<file path="src/rtl/e1_rx_clock_recovery.sv">
// E1 receive bit-clock recovery: deglitches the hi/lo pulse lines, tracks pulse edges with
// a phase counter, emits one symbol per recovered bit and reports lock / loss of signal.
module e1_rx_clock_recovery #(
  parameter int PERIOD   = 15,
  parameter int LOCK_MAX = 15,
  parameter int LOS_BITS = 32
) (
  input  logic clk,
  input  logic rst_n,
  input  logic in_hi,
  input  logic in_lo,
  output logic out_hi,
  output logic out_lo,
  output logic out_stb,
  output logic lock
);

  localparam logic [4:0] P_LAST = 5'(PERIOD - 1);
  localparam logic [4:0] HALF_V = 5'((PERIOD - 1) / 2);
  localparam logic [5:0] P_W6   = 6'(PERIOD);
  localparam logic [3:0] LMAX_V = 4'(LOCK_MAX);
  localparam logic [7:0] LOS_V  = 8'(LOS_BITS);

  logic [2:0] hist_hi_q, hist_lo_q;
  logic       f_hi_q, f_lo_q, prev_any_q;
  logic [4:0] phase_q, phase_d;
  logic       s_hi_q, s_hi_d, s_lo_q, s_lo_d;
  logic       out_hi_q, out_hi_d, out_lo_q, out_lo_d, out_stb_q, out_stb_d;
  logic [3:0] lcnt_q, lcnt_d;
  logic       lock_q, lock_d;
  logic [7:0] los_q, los_d;

  logic       edge_c, wrap, good_edge, emit_hi, emit_lo;
  logic [5:0] phase_p2;

  function automatic logic maj3(input logic [2:0] h);
    return (h[0] & h[1]) | (h[0] & h[2]) | (h[1] & h[2]);
  endfunction

  always_comb begin
    edge_c    = (f_hi_q | f_lo_q) & ~prev_any_q;
    phase_p2  = 6'(phase_q) + 6'd2;
    phase_d   = (phase_q == P_LAST) ? 5'd0 : phase_q + 5'd1;
    good_edge = edge_c & ((phase_q == 5'd0) | (phase_q == 5'd1) | (phase_q == P_LAST));
    if (edge_c) begin
      if (phase_q == 5'd0) begin
        phase_d = 5'd1;
      end else if (phase_q <= HALF_V) begin
        phase_d = phase_q;
      end else begin
        phase_d = (phase_p2 >= P_W6) ? 5'(phase_p2 - P_W6) : phase_p2[4:0];
      end
    end
    wrap    = phase_d < phase_q;
    emit_hi = s_hi_q | f_hi_q;
    emit_lo = s_lo_q | f_lo_q;

    s_hi_d    = wrap ? 1'b0 : emit_hi;
    s_lo_d    = wrap ? 1'b0 : emit_lo;
    out_hi_d  = wrap ? emit_hi : out_hi_q;
    out_lo_d  = wrap ? emit_lo : out_lo_q;
    out_stb_d = wrap;

    lcnt_d = lcnt_q;
    if (good_edge) begin
      lcnt_d = (lcnt_q == LMAX_V) ? lcnt_q : lcnt_q + 4'd1;
    end else if (edge_c) begin
      lcnt_d = (lcnt_q < 4'd4) ? 4'd0 : lcnt_q - 4'd4;
    end
    lock_d = lock_q;
    if (lcnt_d == LMAX_V) begin
      lock_d = 1'b1;
    end else if (lcnt_d == 4'd0) begin
      lock_d = 1'b0;
    end

    // Loss of signal overrides any edge-driven lock update in the same cycle.
    los_d = los_q;
    if (wrap) begin
      if (!emit_hi && !emit_lo) begin
        los_d = (los_q == LOS_V) ? los_q : los_q + 8'd1;
        if (los_d == LOS_V) begin
          lcnt_d = 4'd0;
          lock_d = 1'b0;
        end
      end else begin
        los_d = 8'd0;
      end
    end
  end

  always_ff @(posedge clk or negedge rst_n) begin
    if (!rst_n) begin
      hist_hi_q  <= '0;
      hist_lo_q  <= '0;
      f_hi_q     <= 1'b0;
      f_lo_q     <= 1'b0;
      prev_any_q <= 1'b0;
      phase_q    <= '0;
      s_hi_q     <= 1'b0;
      s_lo_q     <= 1'b0;
      out_hi_q   <= 1'b0;
      out_lo_q   <= 1'b0;
      out_stb_q  <= 1'b0;
      lcnt_q     <= '0;
      lock_q     <= 1'b0;
      los_q      <= '0;
    end else begin
      hist_hi_q  <= {hist_hi_q[1:0], in_hi};
      hist_lo_q  <= {hist_lo_q[1:0], in_lo};
      f_hi_q     <= maj3(hist_hi_q);
      f_lo_q     <= maj3(hist_lo_q);
      prev_any_q <= f_hi_q | f_lo_q;
      phase_q    <= phase_d;
      s_hi_q     <= s_hi_d;
      s_lo_q     <= s_lo_d;
      out_hi_q   <= out_hi_d;
      out_lo_q   <= out_lo_d;
      out_stb_q  <= out_stb_d;
      lcnt_q     <= lcnt_d;
      lock_q     <= lock_d;
      los_q      <= los_d;
    end
  end

  assign out_hi  = out_hi_q;
  assign out_lo  = out_lo_q;
  assign out_stb = out_stb_q;
  assign lock    = lock_q;

endmodule

</file>
<file path="config.mk">
export PLATFORM = asap7
export DESIGN_NAME = e1_rx_clock_recovery
export DESIGN_NICKNAME = d
export VERILOG_FILES = /design/src/rtl/e1_rx_clock_recovery.sv
export SDC_FILE = /design/constraint.sdc
export NUM_CORES = 1
export LEC_CHECK = 0
export ABC_CLOCK_PERIOD_IN_PS = 840
export BUFFER_PORTS_ARGS = -buffer_cell BUFx2_ASAP7_75t_R
export CORE_MARGIN = 1
export CORE_UTILIZATION = 65
export CORNER = WC
export DETAILED_ROUTE_END_ITERATION = 7
export PLACE_DENSITY_LB_ADDON = 0.3
export SYNTH_ARGS = -nofsm -noshare
export SYNTH_HDL_FRONTEND = slang
export SYNTH_SLANG_ARGS = --single-unit
export TNS_END_PERCENT = 100
</file>
<file path="constraint.sdc">
# times in ps, capacitances in fF
create_clock -name clk -period 840 [get_ports clk]
set_clock_uncertainty 10 [all_clocks]
set_input_delay 252 -clock clk [delete_from_list [all_inputs] [get_ports clk]]
set_output_delay 252 -clock clk [all_outputs]
set_load 3 [all_outputs]
</file>
-- Word level (Yosys, flattened, before mapping)
Index checks and enable logic that the tools add are counted.
- multipliers: 0
- shift operators: 0
- $lt $le $gt $ge: 4
- equal/unequal tests: 6
- muxes and demuxes: 21
- add/subtract/negate cells: 6
- div/mod/pow operators: 0
- reduce and logical (&&, ||, !) cells: 5
- bitwise logic cells: 18
- operators by type and width (kind ; count):
    4-bit two-way mux ; 7
    5-bit two-way mux ; 5
    8-bit by 6-bit == test with 1-bit output (second input constant) ; 2
    8-bit two-way mux ; 2
    1-bit bitwise OR ; 9
    8-bit by 1-bit adder with 8-bit output (second input constant) ; 1
    1-bit bitwise AND ; 8
    4-bit == test (second input constant) ; 2
    1-bit two-way mux ; 7
    5-bit by 2-bit adder with 6-bit output (second input constant) ; 1
    6-bit by 4-bit greater-or-equal comparator with 1-bit output (second input constant) ; 1
    5-bit by 1-bit adder with 5-bit output (second input constant) ; 1
    5-bit by 1-bit == test with 1-bit output (second input constant) ; 1
    5-bit by 4-bit == test with 1-bit output (second input constant) ; 1
    5-bit by 3-bit <= comparator with 1-bit output (second input constant) ; 1
    5-bit logical NOT ; 1
    5-bit < comparator ; 1
    5-bit by 4-bit subtractor with 5-bit output (second input constant) ; 1
    4-bit by 1-bit adder with 4-bit output (second input constant) ; 1
    4-bit logical NOT ; 1
    4-bit by 3-bit < comparator with 1-bit output (second input constant) ; 1
    4-bit by 3-bit subtractor with 4-bit output (second input constant) ; 1
    1-bit logical NOT ; 2
    1-bit logical AND ; 1
    1-bit NOT ; 1
- memories kept: 0
- register bits after elaboration: 32
- input port bits: 4
- bits in writable memories: 0
- logic and storage cells: 74
- output and inout port bits: 4
- memory bits (read-only): 0
- bits in latches: 0

-- Depth between registers and ports, before layout
Gate-level depths: netlist of run 1.
- word-level depth: 11
- gate-level depth with buffers: 10
- mapped depth without buffers: 8

-- Least setup slack after synthesis of run 1
OpenSTA, ideal clock, no wires.
- kind: register to register
- from: register f_hi_q
- to: register lock_q, in the netlist lock
- clock period less this slack: 482.6 ps
- buffers on the path: 1
- required time: 793.6 ps
- path slack: 357.4 ps
- library setup time: 36.4 ps
- cell stages (with the launch flop): 9
- arrival: 436.2 ps
- path through: DFFASRHQNx1 NAND2x2 NAND2x2 BUFx3 OR3x1 AO32x1 OR4x1 AO21x1 AOI21x1
- cells in the longest elaborated chain, start to end: 10
- elaborated cells between the ends (all ways): 17
- classes of those cells: order compare: 1; eq/ne: 1; mux: 8; bitwise: 4; reduce/logical: 3
- ends and longest elaborated chain (what ; RTL line ; source):
    start: declaration ; 25 ; logic f_hi_q, f_lo_q, prev_any_q;
    start signal: assignment ; 111 ; f_hi_q <= maj3(hist_hi_q);
    1-bit bitwise OR ; 41 ; edge_c = (f_hi_q | f_lo_q) & ~prev_any_q;
    1-bit bitwise AND ; 41 ;
    4-bit two-way mux / 1-bit bitwise AND (equally long branches) ; 67, 44 ;
    4-bit two-way mux ; 65 ; if (good_edge) begin
    4-bit logical NOT ; 73 ; end else if (lcnt_d == 4'd0) begin
    1-bit two-way mux ; 73 ;
    1-bit two-way mux ; 71 ; if (lcnt_d == LMAX_V) begin
    1-bit two-way mux ; 82 ; if (los_d == LOS_V) begin
    1-bit two-way mux ; 80 ; if (!emit_hi && !emit_lo) begin
    1-bit two-way mux (*) ; 79 ; if (wrap) begin
    via lock_d ; 30 ; logic lock_q, lock_d;
    end signal: assignment ; 121 ; lock_q <= lock_d;
    end: declaration ; 30 ;
The timed path passes the listed nets; every way through them passes the cells marked *.
A chain may end at the register's enable or synchronous reset.

-- Final worst setup path of run 1
- from: register phase_q[1]
- to: register lcnt_q[1]
- cells in the longest elaborated chain, start to end: 8
- elaborated cells between the ends (all ways): 21
- classes of those cells: add/sub: 3; order compare: 3; eq/ne: 2; mux: 9; bitwise: 3; reduce/logical: 1
- ends and longest elaborated chain (what ; RTL line ; source):
    start: declaration ; 26 ; logic [4:0] phase_q, phase_d;
    start signal: assignment ; 114 ; phase_q <= phase_d;
    5-bit by 2-bit adder with 6-bit output, or another cell as far along ; 42 ; phase_p2 = 6'(phase_q) + 6'd2;
    5-bit by 4-bit subtractor with 5-bit output, or another cell as far along ; 51 ; phase_d = (phase_p2 >= P_W6) ? 5'(phase_p2 - P_W6) : phase_p2[4:0];
    5-bit two-way mux / 1-bit bitwise OR (equally long branches) ; 51, 44 ;
    5-bit two-way mux / 1-bit bitwise AND (equally long branches) ; 48, 44 ;
    5-bit two-way mux / 4-bit two-way mux (equally long branches) ; 46, 65 ;
    5-bit two-way mux / 4-bit two-way mux (equally long branches) ; 45, 82 ;
    5-bit < comparator / 4-bit two-way mux (equally long branches) ; 54, 80 ;
    4-bit two-way mux (*) ; 79 ;
    via lcnt_d[1] ; 29 ; logic [3:0] lcnt_q, lcnt_d;
    end signal: assignment ; 120 ; lcnt_q <= lcnt_d;
    end: declaration ; 29 ;
Marks and branches as above.

==> insert_results.sql, run 1 <==
INSERT INTO impl_metrics (metric_group, metric, value, unit) VALUES
('outcome', 'run_status', 'finished clean', ''),
('drt', 'm2_length', '149', 'um'),
('clocking', 'cts-buffers-inserted', '5', ''),
('clocking', 'clock_transition_at_the_registers_of_the_reported_paths', '47', 'ps'),
('synth', 'mappedNetlistArea', '27.8', 'um2'),
('drt', 'totalWireLength', '432', 'um'),
('drt', 'dr_total_vias', '1924', ''),
('global_route', 'grt_use_total', '8.33', '%'),
('worst_hold_path', 'worst_hold_path_type', 'reg2reg', ''),
('layout', 'flow.area_growth_from_synthesis', '10.0', '%'),
('synth', 'asyncSetResetFlopFracSynth', '100', '%'),
('setup_path', 'regToRegSetupSlack', '284', 'ps'),
('sta', 'grt_setup_unrepaired', 'no', ''),
('drt', 'detailedRoute.firstIterationViolations', '47', ''),
('synth', 'netlist-cell-type-count', '36', ''),
('floorplan', 'io-pin-count', '8', ''),
('global_route', 'grt_pass1_vias', '1667', ''),
('global_route', 'grt_first_pass_wirelength', '755', 'um'),
('setup_path', 'worst_ep_arrival_time', '613', 'ps'),
('run', 'max-cap-violations', '0', ''),
('drt', 'final_antenna_net_count', '0', ''),
('clocking', 'clk_latency', '76', 'ps'),
('clocking', 'cts_max_level', '2', ''),
('floorplan', 'die_y', '8.54', 'um'),
('floorplan', 'dieWidth', '8.54', 'um'),
('sta', 'maxSlewViolCount', '0', ''),
('drt', 'wl_per_cell', '1.57', 'um'),
('synth', 'synth_largest_area_cell', 'DFFASRHQNx1_ASAP7_75t_R', ''),
('synth', 'synth_compound_area_share', '25.3', '%'),
('setup_path', 'ws_path_type', 'reg2reg', ''),
('sta', 'final_setup_tns', '0', 'ps'),
('floorplan', 'number_of_placement_rows', '23', ''),
('synth', 'yosysMostFrequentCell', 'DFFASRHQNx1_ASAP7_75t_R', ''),
('global_route', 'maximum_number_of_pins_on_one_net_before_global_route_repair', '33', ''),
('synth', 'main_combinational_cell_family_by_area_after_synthesis', 'compound AO/OA/AOI/OAI gates', ''),
('sta', 'timing.final.setup_violations', '0', ''),
('sta', 'min_period_over_period', '66.2', '%'),
('clocking', 'clock_sinks', '32', ''),
('power_and_ir_drop', 'power_leakage', '291', 'nW'),
('setup_path', 'crit_required', '897', 'ps'),
('synth', 'yosys-top-cells-count', '32 x DFFASRHQNx1_ASAP7_75t_R, 29 x AO21x1_ASAP7_75t_R, 28 x INVx1_ASAP7_75t_R, 12 x OR3x1_ASAP7_75t_R, 9 x AND3x1_ASAP7_75t_R', ''),
('clocking', 'post-cts-setup-buffer-count', '0', ''),
('synth', 'post_syn_instances', '196', ''),
('drt', 'routed-wl-m4', '42', 'um'),
('synth', 'synth.yosys.warnings', '1', ''),
('synth', 'synth.top_cell.area_share', '43.6', '%'),
('sta', 'finalWorstPathRequiredPeriod', '556', 'ps'),
('synth', 'synth_fa_ha_area_share', '0.944', '%'),
('synth', 'yosys_register_bits', '32', ''),
('clocking', 'tritoncts', 'built', ''),
('layout', 'diodes', '0', ''),
('synth', 'seq_area_frac_synth', '43.6', '%'),
('setup_path', 'critical_path.max_fanout', '14', ''),
('place', 'place_congestion', '0.518', ''),
('layout', 'regArea', '12.1', 'um2'),
('sta', 'fmax', '1.80', 'GHz'),
('power_and_ir_drop', 'power_per_unit_of_standard_cell_area', '4500', 'mW/mm2'),
('sta', 'final-hold-violation-count', '0', ''),
('global_route', 'grt-ovfl-total', '0', ''),
('drt', 'viasPerCell', '6.97', ''),
('drt', 'drc_errors', '0', ''),
('setup_path', 'endpoint_class_of_the_critical_path', 'flip-flop', ''),
('sta', 'slew-limit-headroom', '34.9', '%'),
('layout', 'n_fill_cell', '184', ''),
('layout', 'multiInputGateArea', '12.9', 'um2'),
('layout', 'nNetsFinal', '233', ''),
('setup_path', 'worstSetupStartpointType', 'flip-flop', ''),
('place', 'hpwl', '312', 'um'),
('synth', 'syn-mean-instance-area', '0.142', 'um2'),
('clocking', 'cts.path.max_buffers', '2', ''),
('clocking', 'cts_repair_resize_count', '0', '');
-- worst max-delay path, cell delays in order (launching register included) --
cell and delay (ps):
DFFASRHQNx1_ASAP7_75t_R 158, INVx1_ASAP7_75t_R 66, NAND2x1_ASAP7_75t_R 33, AO21x1_ASAP7_75t_R 41, OA21x2_ASAP7_75t_R 66, INVx8_ASAP7_75t_R 29, AND4x1_ASAP7_75t_R 105, NOR2x2_ASAP7_75t_R 38
-- routing by layer --
layer / vias up / global-route usage [%] / part of all wire (%)
M7: - / 0 / 0
M6: 0 / 0 / 0
M5: 0 / 2.67 / 2.1
M4: 8 / 2.78 / 9.7
M3: 134 / 16.5 / 53
M2: 1070 / 19.0 / 34
M1: 712 / - / -
-- final timing paths --
check | start | endpoint | cells past startpoint
setup / recovery | phase_q[1] | lcnt_q[1] | 7
hold / removal | hist_hi_q[0] | hist_hi_q[1] | 1
setup reg to reg | phase_q[1] | lcnt_q[1] | 7
hold reg to reg | hist_hi_q[0] | hist_hi_q[1] | 1
max in group asynchronous | rst_n | phase_q[4] | 1
min in group asynchronous | rst_n | los_q[6] | 1
-- cells in the final DEF (no fill, tap or decap) --
master and count:
DFFASRHQNx1_ASAP7_75t_R 32, TIEHIx1_ASAP7_75t_R 32, AO21x1_ASAP7_75t_R 29, INVx1_ASAP7_75t_R 28, OR3x1_ASAP7_75t_R 12, BUFx2_ASAP7_75t_R 12
AND3x1_ASAP7_75t_R 9, OA21x2_ASAP7_75t_R 7, OAI21x1_ASAP7_75t_R 7, AND2x2_ASAP7_75t_R 6, OR2x2_ASAP7_75t_R 5, NAND2x1_ASAP7_75t_R 5
AOI21x1_ASAP7_75t_R 5, OA211x2_ASAP7_75t_R 4, AND4x1_ASAP7_75t_R 4, NOR2x2_ASAP7_75t_R 4, NAND2x2_ASAP7_75t_R 3, AND5x1_ASAP7_75t_R 3
AO22x1_ASAP7_75t_R 2, AO31x2_ASAP7_75t_R 2, AO32x1_ASAP7_75t_R 2, MAJx2_ASAP7_75t_R 2, OR4x1_ASAP7_75t_R 2, BUFx10_ASAP7_75t_R 2
OA33x2_ASAP7_75t_R 1, NOR2x1_ASAP7_75t_R 1, AO221x1_ASAP7_75t_R 1, INVx8_ASAP7_75t_R 1, OAI22x1_ASAP7_75t_R 1, AO221x2_ASAP7_75t_R 1
AND4x2_ASAP7_75t_R 1, NAND3x1_ASAP7_75t_R 1, OA31x2_ASAP7_75t_R 1, AOI22x1_ASAP7_75t_R 1, BUFx8_ASAP7_75t_R 1
-- where the power goes --
| group | total [mW] | leakage (nW) | internal (mW) | switching (mW) |
|---|---|---|---|---|
| clock network | 0.0271 | 16.5 | 0.0156 | 0.0115 |
| registers | 0.0524 | 72.6 | 0.0379 | 0.0144 |
| logic | 0.0581 | 202 | 0.0291 | 0.0288 |
| total | 0.138 | 291 | 0.0827 | 0.0546 |
-- sequential cells by signal (all words and copies together) (netlist names), 3 cells and up --
name       cells
lcnt_q         4
hist_lo_q      3
los_q          8
phase_q        5
hist_hi_q      3
-- area by class of cell --
class                           count  area share, %
Tap cell                           46           4.39
Clock buffer                        8           3.10
Tie cell                           32           4.58
Inverter                           29           4.48
Sequential cell                    32           39.7
Timing Repair Buffer                7           1.67
Multi-Input combinational cell    122           42.1
-- through the flow --
step	setup WS, ps	hold WS, ps	area (um2)	total power, mW
after floorplan	357	62.5	29.2	0.111
after global placement	310	64.9	29.6	0.108
after detailed placement	295	68.5	29.6	0.110
after CTS	290	64.2	30.6	0.137
after global routing	274	63.5	30.6	0.142
final	284	63.6	30.6	0.138
-- cells by family (layout without fill, tap and decap cells) --
logic type / after synthesis / in the layout
AOI/OAI and AO/OA: 64 / 64
and+or+nand+nor: 56 / 56
buffers and inverters: 41 / 44
DFF: 32 / 32
adders and majority gates: 2 / 2
other: 1 / 32
Note: power is estimated with default switching activity, not from simulation.
==> run 2, diff against run 1 <==
--- a/config.mk
+++ b/config.mk
@@ -5,10 +5,11 @@
 export SDC_FILE = /design/constraint.sdc
 export NUM_CORES = 1
 export LEC_CHECK = 0
-export ABC_CLOCK_PERIOD_IN_PS = 840
+export ABC_AREA = 1
+export ABC_CLOCK_PERIOD_IN_PS = 520
 export BUFFER_PORTS_ARGS = -buffer_cell BUFx2_ASAP7_75t_R
 export CORE_MARGIN = 1
-export CORE_UTILIZATION = 65
+export CORE_UTILIZATION = 62
 export CORNER = WC
 export DETAILED_ROUTE_END_ITERATION = 7
 export PLACE_DENSITY_LB_ADDON = 0.3
==> constraint.sdc (replaced) <==
# times in ps, capacitances in fF
create_clock -name clk -period 520 [get_ports clk]
set_clock_uncertainty 10 [all_clocks]
set_input_delay 156 -clock clk [delete_from_list [all_inputs] [get_ports clk]]
set_output_delay 156 -clock clk [all_outputs]
set_load 3 [all_outputs]
==> insert_results.sql, run 2 <==
INSERT INTO impl_metrics (metric_group, metric, value, unit) VALUES
('outcome', 'run_status', 'finished clean', ''),
('layout', 'flow.area_growth_from_synthesis', '12.3', '%'),
('run', 'max-cap-violations', '0', ''),
('place', 'place_congestion', '0.564', ''),
('floorplan', 'core_area', '50.8', 'um2'),
('layout', 'regMostFlops', 'los_q', ''),
('floorplan', 'initial_core_util', '64.9', '%'),
('synth', 'yosys_register_bits', '32', ''),
('place', 'placed_cells_incl_taps', '341', ''),
('power_and_ir_drop', 'power_per_unit_of_standard_cell_area', '7110', 'mW/mm2'),
('setup_path', 'regToRegSetupSlack', '10', 'ps'),
('sta', 'min_period_over_period', '98.1', '%'),
('synth', 'yosys-top-cells-count', '44 x INVx1_ASAP7_75t_R, 42 x NAND2x1_ASAP7_75t_R, 32 x DFFASRHQNx1_ASAP7_75t_R, 25 x NOR2x1_ASAP7_75t_R, 17 x AOI21x1_ASAP7_75t_R', ''),
('sta', 'maxSlewViolCount', '0', ''),
('clocking', 'clock_sinks', '32', ''),
('global_route', 'grt_first_pass_wirelength', '819', 'um'),
('drt', 'drtPass1Iterations', '3', ''),
('synth', 'asyncSetResetFlopFracSynth', '100', '%'),
('sta', 'worst_slew_pin_slew', '208', 'ps'),
('power_and_ir_drop', 'power_leakage', '351', 'nW'),
('setup_path', 'worstSetupStartpointType', 'flip-flop', ''),
('clocking', 'cts_max_level', '2', ''),
('drt', 'drc_errors', '0', ''),
('drt', 'totalWireLength', '486', 'um'),
('sta', 'final-hold-violation-count', '0', ''),
('layout', 'ratio_of_cells_with_drive_above_1_in_the_final_layout', '25.4', '%'),
('synth', 'synth_largest_area_cell', 'DFFASRHQNx1_ASAP7_75t_R', ''),
('layout', 'most-common-layout-cells', '44 x INVx1_ASAP7_75t_R, 41 x NAND2x1_ASAP7_75t_R, 32 x DFFASRHQNx1_ASAP7_75t_R, 32 x TIEHIx1_ASAP7_75t_R, 24 x NOR2x1_ASAP7_75t_R', ''),
('synth', 'netlist-cell-type-count', '34', ''),
('place', 'hpwl', '383', 'um'),
('place', 'post-place-ws', '3.32', 'ps'),
('global_route', 'grt_use_total', '7.28', '%'),
('worst_hold_path', 'worst_hold_path_type', 'reg2reg', ''),
('layout', 'post_layout_nonfiller_instances', '351', ''),
('synth', 'synth.yosys.warnings', '1', ''),
('sta', 'finalWorstPathRequiredPeriod', '510', 'ps'),
('synth', 'post_syn_instances', '249', ''),
('drt', 'viasPerCell', '5.62', ''),
('setup_path', 'worst_ep_arrival_time', '553', 'ps'),
('global_route', 'grt_pass1_vias', '1922', ''),
('sta', 'slew-limit-headroom', '34.9', '%'),
('layout', 'diodes', '0', ''),
('layout', 'nNetsFinal', '302', ''),
('sta', 'timing.final.setup_violations', '0', ''),
('power_and_ir_drop', 'irDropWorstVdd', '1.75', 'mV'),
('clocking', 'cts.root.buffer_cell', 'BUFx2_ASAP7_75t_R', ''),
('floorplan', 'number_of_placement_rows', '26', ''),
('layout', 'most_common_library_cell_in_the_layout_ignoring_fill_and_taps', 'INVx1_ASAP7_75t_R', ''),
('floorplan', 'die_y', '9.29', 'um'),
('drt', 'detailedRoute.firstIterationViolations', '9', ''),
('clocking', 'clock_transition_at_the_registers_of_the_reported_paths', '55', 'ps'),
('synth', 'area_contributors_post_synth', 'DFFASRHQNx1_ASAP7_75t_R 37%, NAND2x1_ASAP7_75t_R 11%, NOR2x1_ASAP7_75t_R 6.6%, AOI21x1_ASAP7_75t_R 6.0%, INVx1_ASAP7_75t_R 5.8%', ''),
('clocking', 'cts.path.max_buffers', '2', ''),
('setup_path', 'crit_required', '562', 'ps'),
('clocking', 'clk_latency', '80', 'ps'),
('clocking', 'cts-buffers-inserted', '5', ''),
('setup_path', 'ws_path_type', 'reg2reg', ''),
('drt', 'dr_total_vias', '1973', ''),
('drt', 'wl_per_cell', '1.38', 'um'),
('layout', 'registers_with_the_most_flip_flops', 'los_q: 8 flops, phase_q: 5 flops, lcnt_q: 4 flops', ''),
('floorplan', 'dieWidth', '9.29', 'um'),
('synth', 'mappedNetlistArea', '33.0', 'um2'),
('floorplan', 'die_area', '86.4', 'um2'),
('sta', 'grt_setup_unrepaired', 'yes', ''),
('sta', 'fmax', '1.96', 'GHz'),
('synth', 'seq_area_frac_synth', '36.8', '%'),
('clocking', 'tritoncts', 'built', ''),
('layout', 'largest_register_ff_count', '8', ''),
('synth', 'yosysMostFrequentCell', 'INVx1_ASAP7_75t_R', ''),
('setup_path', 'endpoint_class_of_the_critical_path', 'flip-flop', ''),
('synth', 'syn-mean-instance-area', '0.132', 'um2'),
('drt', 'final_antenna_net_count', '0', ''),
('place', 'io_buffers', '7', ''),
('floorplan', 'io-pin-count', '8', ''),
('sta', 'worst_setup_margin', '9.85', 'ps'),
('global_route', 'maximum_number_of_pins_on_one_net_before_global_route_repair', '33', ''),
('clocking', 'post_cts_hold_buffer_count', '0', ''),
('setup_path', 'critical_path.max_fanout', '11', ''),
('synth', 'synth-main-ff-cell', 'DFFASRHQNx1_ASAP7_75t_R', ''),
('global_route', 'grt-ovfl-total', '0', ''),
('layout', 'n_fill_cell', '271', ''),
('synth', 'synth.top_cell.area_share', '36.8', '%'),
('sta', 'final_setup_tns', '0', 'ps');
## run 2: cell count changes in the layout (fill, tap and decap cells not counted), moves of 10 or more
cell	before	now
NAND2x1_ASAP7_75t_R	5	41
AO21x1_ASAP7_75t_R	29	4
NOR2x1_ASAP7_75t_R	1	24
INVx1_ASAP7_75t_R	28	44
AOI21x1_ASAP7_75t_R	5	17
OR3x1_ASAP7_75t_R	12	2
## run 2: worst paths after layout
check | startpoint | to | depth (start not counted)
min in group asynchronous | rst_n | los_q[1] | 1
worst max register to register | phase_q[1] | out_hi | 11
max in group asynchronous | rst_n | lcnt_q[2] | 1
worst min register to register | hist_hi_q[1] | hist_hi_q[2] | 1
worst max-delay path | phase_q[1] | out_hi | 11
worst min-delay path | hist_hi_q[1] | hist_hi_q[2] | 1
## run 2: worst max-delay path, stage by stage, from the launching register on
cell	delay [ps]
DFFASRHQNx1_ASAP7_75t_R	139
BUFx3_ASAP7_75t_R	48
NOR2x1_ASAP7_75t_R	19
AND2x2_ASAP7_75t_R	40
XOR2x2_ASAP7_75t_R	42
AND2x4_ASAP7_75t_R	31
INVx3_ASAP7_75t_R	11
OAI21x1_ASAP7_75t_R	20
OAI21x1_ASAP7_75t_R	26
BUFx5_ASAP7_75t_R	56
NAND2x2_ASAP7_75t_R	22
NAND2x2_ASAP7_75t_R	16
## run 2: timing repair
item | CTS | global route
pin swaps | 0 | 1
gates resized for setup | 0 | 6
setup buffers | 1 | 1
endpoints found under the setup margin | 5 | 13
## run 2: metrics by stage
step	utilization, %	instance area, um2	hold WS [ps]	total power, mW
floorplan	-	34.3	60.0	0.217
global placement	71.0	36.1	62.2	0.224
detailed placement	71.0	36.1	66.8	0.226
CTS	72.4	36.8	56.3	0.259
global route	72.9	37.0	49.9	0.274
finish	72.9	37.0	57.1	0.263
## run 2: routing by layer
| layer | GRT usage (%) | routed length (um) | up-vias | share of wire [%] |
|---|---|---|---|---|
| M1 | - | - | 822 | - |
| M2 | 14.8 | 177 | 1077 | 36 |
| M3 | 16.4 | 273 | 63 | 56 |
| M4 | 1.97 | 27 | 11 | 5.6 |
| M5 | 1.86 | 7 | 0 | 1.4 |
| M6 | 0 | 0 | 0 | 0 |
| M7 | 0 | 0 | - | 0 |
## run 2: power breakdown
group | total [mW] | switching [mW] | internal [mW]
sequential | 0.0749 | 0.0129 | 0.0620
clock | 0.0325 | 0.0221 | 0.0104
combinational | 0.156 | 0.0890 | 0.0667
## run 2: area by class of cell
cell class	instances	area, um2	share of cell area [%]
clock inverter	3	0.277	0.748
inverter	47	2.17	5.87
timing repair buffer	19	1.49	4.02
clock buffer	5	0.365	0.984
tap	52	1.52	4.09
tie	32	1.40	3.78
multi-input combinational	161	17.7	47.8
sequential	32	12.1	32.8
## run 2: cells by family after synthesis
group                      share of synthesized area, %
and+or+nand+nor                                    32.3
buffers and inverters                              9.81
AOI/OAI and AO/OA                                  14.8
DFF                                                36.8
xor gates and xnor gates                           5.35
adders and majority gates                         0.796
other                                             0.133
==> run 3, diff against run 2 <==
--- a/config.mk
+++ b/config.mk
@@ -13,7 +13,8 @@
 export CORNER = WC
 export DETAILED_ROUTE_END_ITERATION = 7
 export PLACE_DENSITY_LB_ADDON = 0.3
+export SETUP_SLACK_MARGIN = 15.0
 export SYNTH_ARGS = -nofsm -noshare
 export SYNTH_HDL_FRONTEND = slang
 export SYNTH_SLANG_ARGS = --single-unit
-export TNS_END_PERCENT = 100
+export TNS_END_PERCENT = 20
==> insert_results.sql, run 3 (synthesis gave the netlist of run 2 again) <==
INSERT INTO impl_metrics (metric_group, metric, value, unit) VALUES
('layout', 'most-common-layout-cells', '44 x INVx1_ASAP7_75t_R, 41 x NAND2x1_ASAP7_75t_R, 32 x DFFASRHQNx1_ASAP7_75t_R, 32 x TIEHIx1_ASAP7_75t_R, 24 x NOR2x1_ASAP7_75t_R', ''),
('layout', 'nNetsFinal', '306', ''),
('sta', 'final_setup_tns', '0', 'ps'),
('clocking', 'clock_transition_at_the_registers_of_the_reported_paths', '55', 'ps'),
('global_route', 'grt-ovfl-total', '0', ''),
('setup_path', 'critical_path_depth', '10', ''),
('drt', 'drc_errors', '0', ''),
('place', 'dpl_cell_area', '36.1', 'um2'),
('setup_path', 'ws_path_type', 'reg2reg', ''),
('drt', 'dr_total_vias', '1994', ''),
('drt', 'viasPerCell', '5.62', ''),
('layout', 'largest_register_ff_count', '8', ''),
('clocking', 'cts_max_level', '2', ''),
('layout', 'design_area', '37.5', 'um2'),
('setup_path', 'crit_end', 'los_q[7]', ''),
('floorplan', 'die_y', '9.29', 'um'),
('setup_path', 'endpoint_class_of_the_critical_path', 'flip-flop', ''),
('setup_path', 'critical_path.cell_chain', 'NOR2x1 -> INVx1 -> AOI211x1 -> NOR2x1 -> NOR2x2 -> NOR2x1 -> AOI21x1 -> BUFx4f -> NAND2x1 -> NAND2x2', ''),
('sta', 'fmax', '2.06', 'GHz'),
('worst_hold_path', 'hold-path-cell-count', '1', ''),
('floorplan', 'core_area', '50.8', 'um2'),
('layout', 'most_common_library_cell_in_the_layout_ignoring_fill_and_taps', 'INVx1_ASAP7_75t_R', ''),
('setup_path', 'timing.critical_path.from', 'phase_q[3]', ''),
('setup_path', 'crit_path_max_incr_delay', '140', 'ps'),
('clocking', 'tritoncts', 'built', ''),
('sta', 'finalWorstPathRequiredPeriod', '486', 'ps'),
('floorplan', 'die_area', '86.4', 'um2'),
('setup_path', 'rr_worst_depth', '10', ''),
('run', 'max-cap-violations', '0', ''),
('global_route', 'grt_pass1_vias', '1939', ''),
('drt', 'routed-wl-m4', '27', 'um'),
('floorplan', 'io-pin-count', '8', ''),
('layout', 'flow.area_growth_from_synthesis', '13.7', '%'),
('drt', 'totalWireLength', '496', 'um'),
('clocking', 'clk_latency', '79', 'ps'),
('outcome', 'run_status', 'finished clean', ''),
('floorplan', 'initial_core_util', '64.9', '%'),
('global_route', 'grt_use_total', '7.42', '%'),
('drt', 'm2_length', '179', 'um'),
('setup_path', 'critical-path-slowest-cell', 'DFFASRHQNx1_ASAP7_75t_R', ''),
('setup_path', 'worstReg2RegEnd', 'los_q[7]', ''),
('setup_path', 'crit_required', '563', 'ps'),
('power_and_ir_drop', 'power_per_unit_of_standard_cell_area', '7200', 'mW/mm2'),
('drt', 'wl_per_cell', '1.40', 'um'),
('clocking', 'cts.root.buffer_cell', 'BUFx2_ASAP7_75t_R', ''),
('clocking', 'clock_sinks', '32', ''),
('drt', 'dr_wl_m3', '281', 'um'),
('global_route', 'grt_first_pass_wirelength', '831', 'um'),
('layout', 'regMostFlops', 'los_q', ''),
('drt', 'drtPass1Iterations', '3', ''),
('drt', 'final_antenna_net_count', '0', ''),
('floorplan', 'number_of_placement_rows', '26', ''),
('setup_path', 'worstSetupStartpointType', 'flip-flop', ''),
('sta', 'maxSlewViolCount', '0', ''),
('sta', 'slew-limit-headroom', '34.9', '%'),
('place', 'place_congestion', '0.564', ''),
('sta', 'worst_slew_pin_slew', '208', 'ps'),
('layout', 'ratio_of_cells_with_drive_above_1_in_the_final_layout', '26.4', '%'),
('sta', 'timing.final.setup_violations', '0', ''),
('power_and_ir_drop', 'irDropWorstVdd', '1.74', 'mV'),
('setup_path', 'path_common_cell', 'NOR2x1_ASAP7_75t_R', ''),
('sta', 'min_period_over_period', '93.6', '%'),
('clocking', 'cts-buffers-inserted', '5', ''),
('clocking', 'post_cts_hold_buffer_count', '0', ''),
('layout', 'diodes', '0', ''),
('worst_hold_path', 'worst_hold_path_type', 'reg2reg', ''),
('setup_path', 'critical_path.max_fanout', '11', ''),
('place', 'io_buffers', '7', ''),
('drt', 'detailedRoute.firstIterationViolations', '18', ''),
('sta', 'grt_setup_unrepaired', 'no', ''),
('sta', 'final-hold-violation-count', '0', ''),
('clocking', 'cts.path.max_buffers', '2', ''),
('setup_path', 'worst_ep_arrival_time', '530', 'ps'),
('setup_path', 'crit_buf_inv', '2', ''),
('power_and_ir_drop', 'power_leakage', '360', 'nW'),
('setup_path', 'crit-reg2reg-launch', 'phase_q[3]', ''),
('layout', 'registers_with_the_most_flip_flops', 'los_q: 8 flops, phase_q: 5 flops, lcnt_q: 4 flops', ''),
('setup_path', 'cpLargestDelayFamily', 'simple AND/OR/NAND/NOR gates', ''),
('place', 'hpwl', '383', 'um'),
('floorplan', 'dieWidth', '9.29', 'um'),
('setup_path', 'regToRegSetupSlack', '34', 'ps'),
('global_route', 'maximum_number_of_pins_on_one_net_before_global_route_repair', '33', '');
## run 3: cell types whose count changed in the layout (fill, tap and decap cells not counted)
cell                change
BUFx4f_ASAP7_75t_R      +1
BUFx3_ASAP7_75t_R       -2
BUFx5_ASAP7_75t_R       -1
BUFx6f_ASAP7_75t_R      +3
BUFx2_ASAP7_75t_R       +3
## run 3: per-stage QoR
| step | util (%) | hold slack (ps) | setup slack [ps] | instances | total power [mW] |
|---|---|---|---|---|---|
| after global placement | 71.0 | 62.2 | 13.0 | 341 | 0.224 |
| after detailed placement | 71.0 | 66.8 | 3.32 | 341 | 0.226 |
| after CTS | 73.3 | 56.3 | 15.6 | 354 | 0.266 |
| final | 73.9 | 57.2 | 33.5 | 355 | 0.270 |
| after global routing | 73.9 | 49.9 | 10.1 | 355 | 0.281 |
| after floorplan | - | 60.0 | 24.5 | 280 | 0.217 |
## run 3: worst min path at each step
stage / to / startpoint / slack, ps
2_1_floorplan: hist_lo_q[1] / hist_lo_q[0] / 60
3_3_place_gp: hist_lo_q[1] / hist_lo_q[0] / 62
3_5_place_dp: hist_hi_q[1] / hist_hi_q[0] / 67
4_1_cts: hist_hi_q[0] / in_hi / 56
5_1_grt: hist_lo_q[0] / in_lo / 50
6_report: hist_hi_q[2] / hist_hi_q[1] / 57
## run 3: per-layer routing
| layer | share of wire (%) | vias up | GRT usage (%) |
|---|---|---|---|
| M6 | 0 | 0 | 0 |
| M3 | 57 | 59 | 16.8 |
| M5 | 1.6 | 0 | 1.86 |
| M4 | 5.4 | 11 | 1.97 |
| M1 | - | 830 | - |
| M2 | 36 | 1094 | 15.1 |
| M7 | 0 | - | 0 |
## run 3: area by class of cell
class | instances | area, um2
clock inverter | 3 | 0.277
fill | 273 | 13.3
tap | 52 | 1.52
multi-input combinational | 161 | 17.7
inverter | 47 | 2.17
sequential | 32 | 12.1
tie | 32 | 1.40
clock buffer | 5 | 0.365
timing repair buffer | 23 | 1.97
## run 3: report_power, final
group          total [mW]  internal [mW]  switching (mW)
clock network      0.0324         0.0104          0.0220
registers          0.0717         0.0620         0.00969
logic               0.166         0.0715          0.0941
total               0.270          0.144           0.126
## run 3: timing repair
| item | 4_1_cts | 5_1_grt |
|---|---|---|
| setup buffers | 5 | 1 |
| endpoints found under the setup margin | 13 | 17 |
| gates resized for setup | 2 | 6 |
| pin swaps | 0 | 3 |
